## config.mk

```make
export PLATFORM = ihp-sg13g2
export DESIGN_NAME = pulse_arbiter
export DESIGN_NICKNAME = d
export VERILOG_FILES = /design/src/rtl/pls_arb_pkg.sv /design/src/rtl/pls_chan.sv /design/src/rtl/pulse_arbiter.sv
export SDC_FILE = /design/constraint.sdc
export NUM_CORES = 1
export LEC_CHECK = 0
export ABC_AREA = 1
export BUFFER_PORTS_ARGS = -buffer_cell sg13g2_buf_4
export CORE_ASPECT_RATIO = 1.1
export CORE_MARGIN = 20
export CORE_UTILIZATION = 55
export DETAILED_ROUTE_END_ITERATION = 10
export GPL_TIMING_DRIVEN = 0
export PLACE_DENSITY = 0.77
export SYNTH_ARGS = -nofsm -noshare
export SYNTH_HDL_FRONTEND = slang
export SYNTH_HIERARCHICAL = 1
export SYNTH_SLANG_ARGS = --single-unit
```

## constraint.sdc

```tcl
create_clock -name clk -period 1.18 [get_ports clk]
set_input_delay 0.059 -clock clk [delete_from_list [all_inputs] [get_ports clk]]
set_output_delay 0.059 -clock clk [all_outputs]
set_load 0.005 [all_outputs]
```

## src/rtl/pls_arb_pkg.sv

```systemverilog
// pls_arb_pkg: shared types, defaults and round-robin pick for pulse_arbiter.
package pls_arb_pkg;
    typedef enum logic {IDLE = 1'b0, OFFER = 1'b1} state_t;
    localparam int N_DEF = 4;
    localparam int PEND_W_DEF = 2;
    // First nonzero channel after last_id, wrapping modulo n (n <= 8).
    function automatic logic [2:0] rr_pick(input logic [7:0] pending_nz, input logic [2:0] last_id, input int n);
        logic [2:0] r;
        r = last_id;
        for (int k = n; k >= 1; k--) begin
            int idx;
            idx = (int'(last_id) + k) % n;
            if (pending_nz[idx[2:0]]) r = idx[2:0];
        end
        return r;
    endfunction
endpackage

```

## src/rtl/pls_chan.sv

```systemverilog
// pls_chan: one channel's optional synchronizer, edge detector, saturating pending counter and overflow flag.
// PLS_ARB_SYNC_EN adds a 2-flop input synchronizer ahead of the edge detector.
module pls_chan #(
    parameter int PEND_W = 2
) (
    input  logic              clk,
    input  logic              reset,
    input  logic              btn,
    input  logic              clr_ovf,
    input  logic              dec,
    output logic [PEND_W-1:0] pending,
    output logic              overflow
);
    logic btn_s, btn_q, ev, full, drop;
`ifdef PLS_ARB_SYNC_EN
    logic [1:0] sync;
    always_ff @(posedge clk or posedge reset)
        if (reset) sync <= '0;
        else sync <= {sync[0], btn};
    assign btn_s = sync[1];
`else
    assign btn_s = btn;
`endif
    assign ev = btn_s & ~btn_q;
    assign full = &pending;
    assign drop = ev & ~dec & full;
    always_ff @(posedge clk or posedge reset)
        if (reset) begin
            btn_q    <= 1'b0;
            pending  <= '0;
            overflow <= 1'b0;
        end else begin
            btn_q <= btn_s;
            if (ev && !dec && !full) pending <= pending + PEND_W'(1);
            else if (dec && !ev) pending <= pending - PEND_W'(1);
            overflow <= drop | (overflow & ~clr_ovf);
        end
endmodule

```

## src/rtl/pulse_arbiter.sv

```systemverilog
// pulse_arbiter: round-robin valid/ready server of per-channel button events to one consumer.
// Define PLS_ARB_SYNC_EN to synchronize asynchronous btn inputs (adds 2 cycles latency).
module pulse_arbiter
    import pls_arb_pkg::*;
#(
    parameter  int N      = N_DEF,
    parameter  int PEND_W = PEND_W_DEF,
    localparam int ID_W   = $clog2(N)
) (
    input  logic            clk,
    input  logic            reset,
    input  logic [N-1:0]    btn,
    input  logic            clr_ovf,
    input  logic            grant_ready,
    output logic            grant_valid,
    output logic [ID_W-1:0] grant_id,
    output logic            busy,
    output logic [N-1:0]    overflow
);
    logic [PEND_W-1:0] pending [N];
    logic [N-1:0]      nz, dec;
    logic [ID_W-1:0]   last_id, pick;
    state_t            state;
    genvar i;
    generate
        for (i = 0; i < N; i++) begin : g_chan
            assign dec[i] = grant_valid & grant_ready & (grant_id == ID_W'(i));
            assign nz[i]  = |pending[i];
            pls_chan #(.PEND_W(PEND_W)) u_chan (
                .clk      (clk),
                .reset    (reset),
                .btn      (btn[i]),
                .clr_ovf  (clr_ovf),
                .dec      (dec[i]),
                .pending  (pending[i]),
                .overflow (overflow[i])
            );
        end
    endgenerate
    assign pick        = ID_W'(rr_pick(8'(nz), 3'(last_id), N));
    assign grant_valid = state == OFFER;
    assign busy        = (|nz) | grant_valid;
    // Arbitration sees only registered pending counts; grant_id is frozen while offering.
    always_ff @(posedge clk or posedge reset)
        if (reset) begin
            state    <= IDLE;
            grant_id <= '0;
            last_id  <= ID_W'(N - 1);
        end else if (state == IDLE) begin
            if (|nz) begin
                grant_id <= pick;
                state    <= OFFER;
            end
        end else if (grant_ready) begin
            last_id <= grant_id;
            state   <= IDLE;
        end
endmodule

```

# Word level (Yosys, flattened, before mapping)
# Index checks and enable logic that the tools add are counted.
# op_classes
add_sub_neg,12
n_lt_le_gt_ge,4
n_eq_ne,3
n_mux,23
bitwise_logic,40
reduce_logical,44
# op_table
operator,count
$mux W2,12
$and A1 B1 Y1,21
$lt A3 B4 Y1 const B,4
$reduce_or A2 Y1,8
$add A2 B1 Y2 const B,6
$bmux W1 S3,4
$logic_and A1 B1 Y1,12
$logic_not A1 Y1,12
$reduce_and A2 Y1,6
$not A1 Y1,10
$reduce_bool A2 Y1,4
$reduce_or A8 Y1,1
$sub A2 B1 Y2 const B,4
$mux W1,7
$or A1 B1 Y1,5
$add A2 B2 Y2 const B,2
$and A1 B1 Y1 const A,4
$eq A2 B2 Y1 const B,2
$eq A2 B1 Y1 const B,1
$logic_not A2 Y1,1
# word_totals
regBits,21
wordCells,141

# Logic depth before layout (Yosys ltp)
# depth
depth_word,9
ltp_mapped,12
mapped_depth_nobuf,11

# By module
# The synthesis kept the hierarchy.
# modules_own_cells
module,instances,cells_per_inst,area_per_inst_um2
pls_chan,4,28,390.1
pulse_arbiter,1,76,840.1

# Worst setup path after synthesis
# No wires, ideal clock.
# synth_timing
path_kind,register to register
startpoint,"register state, in the netlist grant_valid"
endpoint,register g_chan[1].u_chan.pending[0]
setup_time_ns,0.119
t_arrival_ns,0.848
required_time_ns,1.061
path_slack_ns,0.213
path_stages_with_launch,10
path_buffers,0
cell_sequence,dfrbpq_1 nand2_1 inv_1 nand2_1 nor2_1 inv_1 nand3_1 nand2_1 nand2_1 nand2_1
# synth_via
elab_chain_cells,6
elab_cells_between_ends,8
cone_classes,mux (1); bitwise (2); reduce/logical (5)
# synth_lines
element,line,text
"start, declared",pulse_arbiter.sv:23,state_t state;
"start signal, assigned",pulse_arbiter.sv:46,state <= IDLE;
"start signal, assigned",pulse_arbiter.sv:52,state <= OFFER;
"start signal, assigned",pulse_arbiter.sv:56,state <= IDLE;
$and A1 B1 Y1 (*) (2 in a row),pulse_arbiter.sv:27,assign dec[i] = grant_valid & grant_ready & (grant_id == ID_W'(i));
named net dec[1],pulse_arbiter.sv:21,"logic [N-1:0] nz, dec;"
$logic_not A1 Y1,pls_chan.sv:34,if (ev && !dec && !full) pending <= pending + PEND_W'(1);
$logic_and A1 B1 Y1 (2 in a row),pls_chan.sv:34,
$mux W2 / $reduce_bool A2 Y1 (equally long branches),--,
"end signal, assigned",pls_chan.sv:34,
"end signal, assigned",pls_chan.sv:35,else if (dec && !ev) pending <= pending - PEND_W'(1);
"end, declared",pls_chan.sv:11,"output logic [PEND_W-1:0] pending,"
# Mark *: on every way through the listed nets, which the timed path passes. The rest lies on a longest branch.
# A chain may end at the register's enable or synchronous reset.

# Worst setup path after layout
# layout_timing
startpoint,"register state, in the netlist grant_valid"
endpoint,register g_chan[1].u_chan.pending[1]
# Same word-level chain as after synthesis.

==> out/summary.txt <==
Max capacitance violation total - 0
Netlist area before placement - 0.002400 mm²
Chip height - 109.3 µm
RePlAce Congestion - 0.4989
Overflow left after global routing - 0
Final total power - 2.549 mW
Detail Placement HPWL - 3.115 mm
Max-slew violations - 0
Critical path fanouts, max - 5
Worst-Margin Slew - 0.3483 ns
Combined global-route utilization of all metal layers - 5.125%
Syn. warnings - 7
Seq/Total Area, Yosys - 42.86%
Non-filler cells in the finished layout - 217
Leakage power summed over all cells - 93.36 nW
Biggest area consumer among synthesized cells - dfrbpq_1
Class of the most critical hold timing path - primary input to register
Fraction of synthesized cell area taken by the top area cell type - 42.86%
Die area - 0.01126 mm²
Worst-Skew Late Latency - 0.20 ns
1st-pass router iterations - 4
Via count - 1196
Starting density of the core - 59.86%
WL/cell - 17.80 µm
Max Fclk - 0.9171 GHz
Placed cells - 204
Maximum number of pins on one net before global-route repair - 9
Worst-path clk slew - 0.07 ns
DRC violation total after the first TritonRoute iteration - 71
Share of post-route cells with drive strength above 1 - 27.65%
TritonCTS clock tree - done
Final min period - 1.090 ns
Slew headroom - 86.11%
Final Hold Viols - 0
Number of distinct library cell variants in the gate-level netlist after synthesis - 17
Average footprint of a synthesized cell - 12.77 µm²
Syn-to-layout area delta - 15.80%
Crit. End Element - register
Post-Synthesis Cells - 188
Synthesized Nets - 196
# H-tree levels - 2
Final setup viols - 0
Total wire length after detailed routing - 3.862 mm
Crit path launch type - register
IO Pins - 16
Max VDD drop - 10.20 mV
Via density per instance - 5.512
Detail Route Antenna Nets - 0
Clock skew - 0.006024 ns
Well tap count - 0
First-pass GRT wire length - 6.480 mm
Via count of the first global-routing pass - 1154
Die width - 103.0 µm
Buffer levels on the longest clock path - 2
Pwr dens - 916.8 mW/mm²
Required time reported for the critical path endpoint - 1.26 ns
Initial antenna violation count - 0
Count of standard-cell rows - 17
Result of the run - complete, no violations
Root Buffer - buf_2
Final net count - 224
Number of sinks handled by clock tree synthesis - 21
Count of state elements after synthesis - 21
Leading post-synthesis cells by cell area - dfrbpq_1 (43%), nand2_1 (14%), inv_1 (7.7%)
Period utilisation layout - 92.40%
Count of antenna diodes in the layout - 0
Unrepaired setup endpoints after global routing - no
Arrival time reported for the critical path endpoint - 1.17 ns
Count of input and output buffers - 15
Final Util - 69.32%
Post-route DRC violation count - 0
CTS Buf Count - 5
Number of max-fanout violations in the final report - 0
Category of the critical setup timing path - register to register
Floorplan core area - 0.004010 mm²
## cell type report
| cell class | count | area, µm² |
|---|---|---|
| Buffer | 1 | 45.36 |
| Inverter | 43 | 254.0 |
| Clock inverter | 3 | 16.33 |
| Timing Repair Buffer | 21 | 299.4 |
| Sequential cell | 21 | 1029 |
| Fill cell | 204 | 1230 |
| Clock buffer | 5 | 45.36 |
| Multi-Input combinational cell | 123 | 1090 |
## report_power, final
part / internal [mW] / switching, mW
logic: 0.419 / 0.464
registers: 1.25 / 0.162
clock network: 0.0925 / 0.159
## timing repair
action                                 4_1_cts  5_1_grt
setup endpoints to repair                    2        7
gates cloned                                 0        0
setup buffers                                0        1
gates resized for setup                      1        4
hold buffers                                 4        0
pin swaps                                    0        1
endpoints found under the hold margin        4        0
## cells in the mapped netlist, drive strengths merged
cell and number:
nand2 56, inv 43, nor2 26, dfrbpq 21, nand3 17, o21ai 8, nand2b 5, nand4 5
nor3 3, a21oi 1, buf 1, nor2b 1, xor2 1
## sequential cells by signal (all words and copies together) (netlist names)
| signal | count |
|---|---|
| g_chan.u_chan/btn_q | 4 |
| g_chan.u_chan/pending | 8 |
| last_id | 2 |
| grant_id | 2 |
| grant_valid | 1 |
| g_chan.u_chan/overflow | 4 |
## stage by stage
step	hold WS (ns)	setup slack [ns]	area [µm²]	setup TNS (ns)
global placement	0.1619	0.07862	2618	0
global route	0.02167	0.001205	2780	0
CTS	0.03275	0.02358	2756	0
floorplan	0.09123	0.2131	2400	0
finish	0.03384	0.08966	2780	0
detailed placement	0.1626	-0.003218	2625	-0.003218
## cells in the final DEF (no fill, tap or decap), drive strengths merged
cell	count
nand2	56
inv	46
nor2	26
buf	23
dfrbpq	21
nand3	17
o21ai	8
nand4	5
nand2b	5
dlygate4sd3	4
nor3	3
xor2	1
nor2b	1
a21oi	1
## logic make-up (layout without fill, tap and decap cells)
logic type             count (synthesis)  in the layout  share of synthesized area, %
XOR/XNOR                               1              1                        0.6047
buffers and inverters                 44             73                         12.47
AO/OA/AOI/OAI                          9              9                         3.401
flip-flops                            21             21                         42.86
AND/OR/NAND/NOR                      113            113                         40.67
## critical path: stages (launching register included)
cell	delay, ns
dfrbpq_1	0.23
nand2_2	0.10
inv_1	0.08
nand2_1	0.13
nor2_2	0.16
buf_1	0.10
nand4_1	0.11
nand3_1	0.06
## per-layer routing
| layer | track usage (%) | wire [µm] | vias to the layer above | part of all wire [%] |
|---|---|---|---|---|
| Metal5 | 0 | 0 | - | 0 |
| Metal4 | 0 | 141 | 0 | 3.7 |
| Metal3 | 7.643 | 1604 | 25 | 42 |
| Metal2 | 13.62 | 2116 | 532 | 55 |
| Metal1 | - | - | 639 | - |
## worst paths after layout
path                                                          start                                      end  slack (ns)  cells after the start
worst max-delay path                          grant_valid$_DFF_PP0_  g_chan[1].u_chan/pending[1]$_DFFE_PP0P_        0.09                      7
worst min-delay path                                        clr_ovf      g_chan[2].u_chan/overflow$_DFF_PP0_        0.03                      2
worst max register to register                grant_valid$_DFF_PP0_  g_chan[1].u_chan/pending[1]$_DFFE_PP0P_        0.09                      7
worst min register to register  g_chan[1].u_chan/overflow$_DFF_PP0_      g_chan[1].u_chan/overflow$_DFF_PP0_        0.31                      2
max in group asynchronous                                     reset                  grant_id[0]$_DFFE_PP0P_        0.95                      2
min in group asynchronous                                     reset         g_chan[3].u_chan/btn_q$_DFF_PP0_        0.16                      2
No activity file was read; power rests on OpenSTA's default activity.
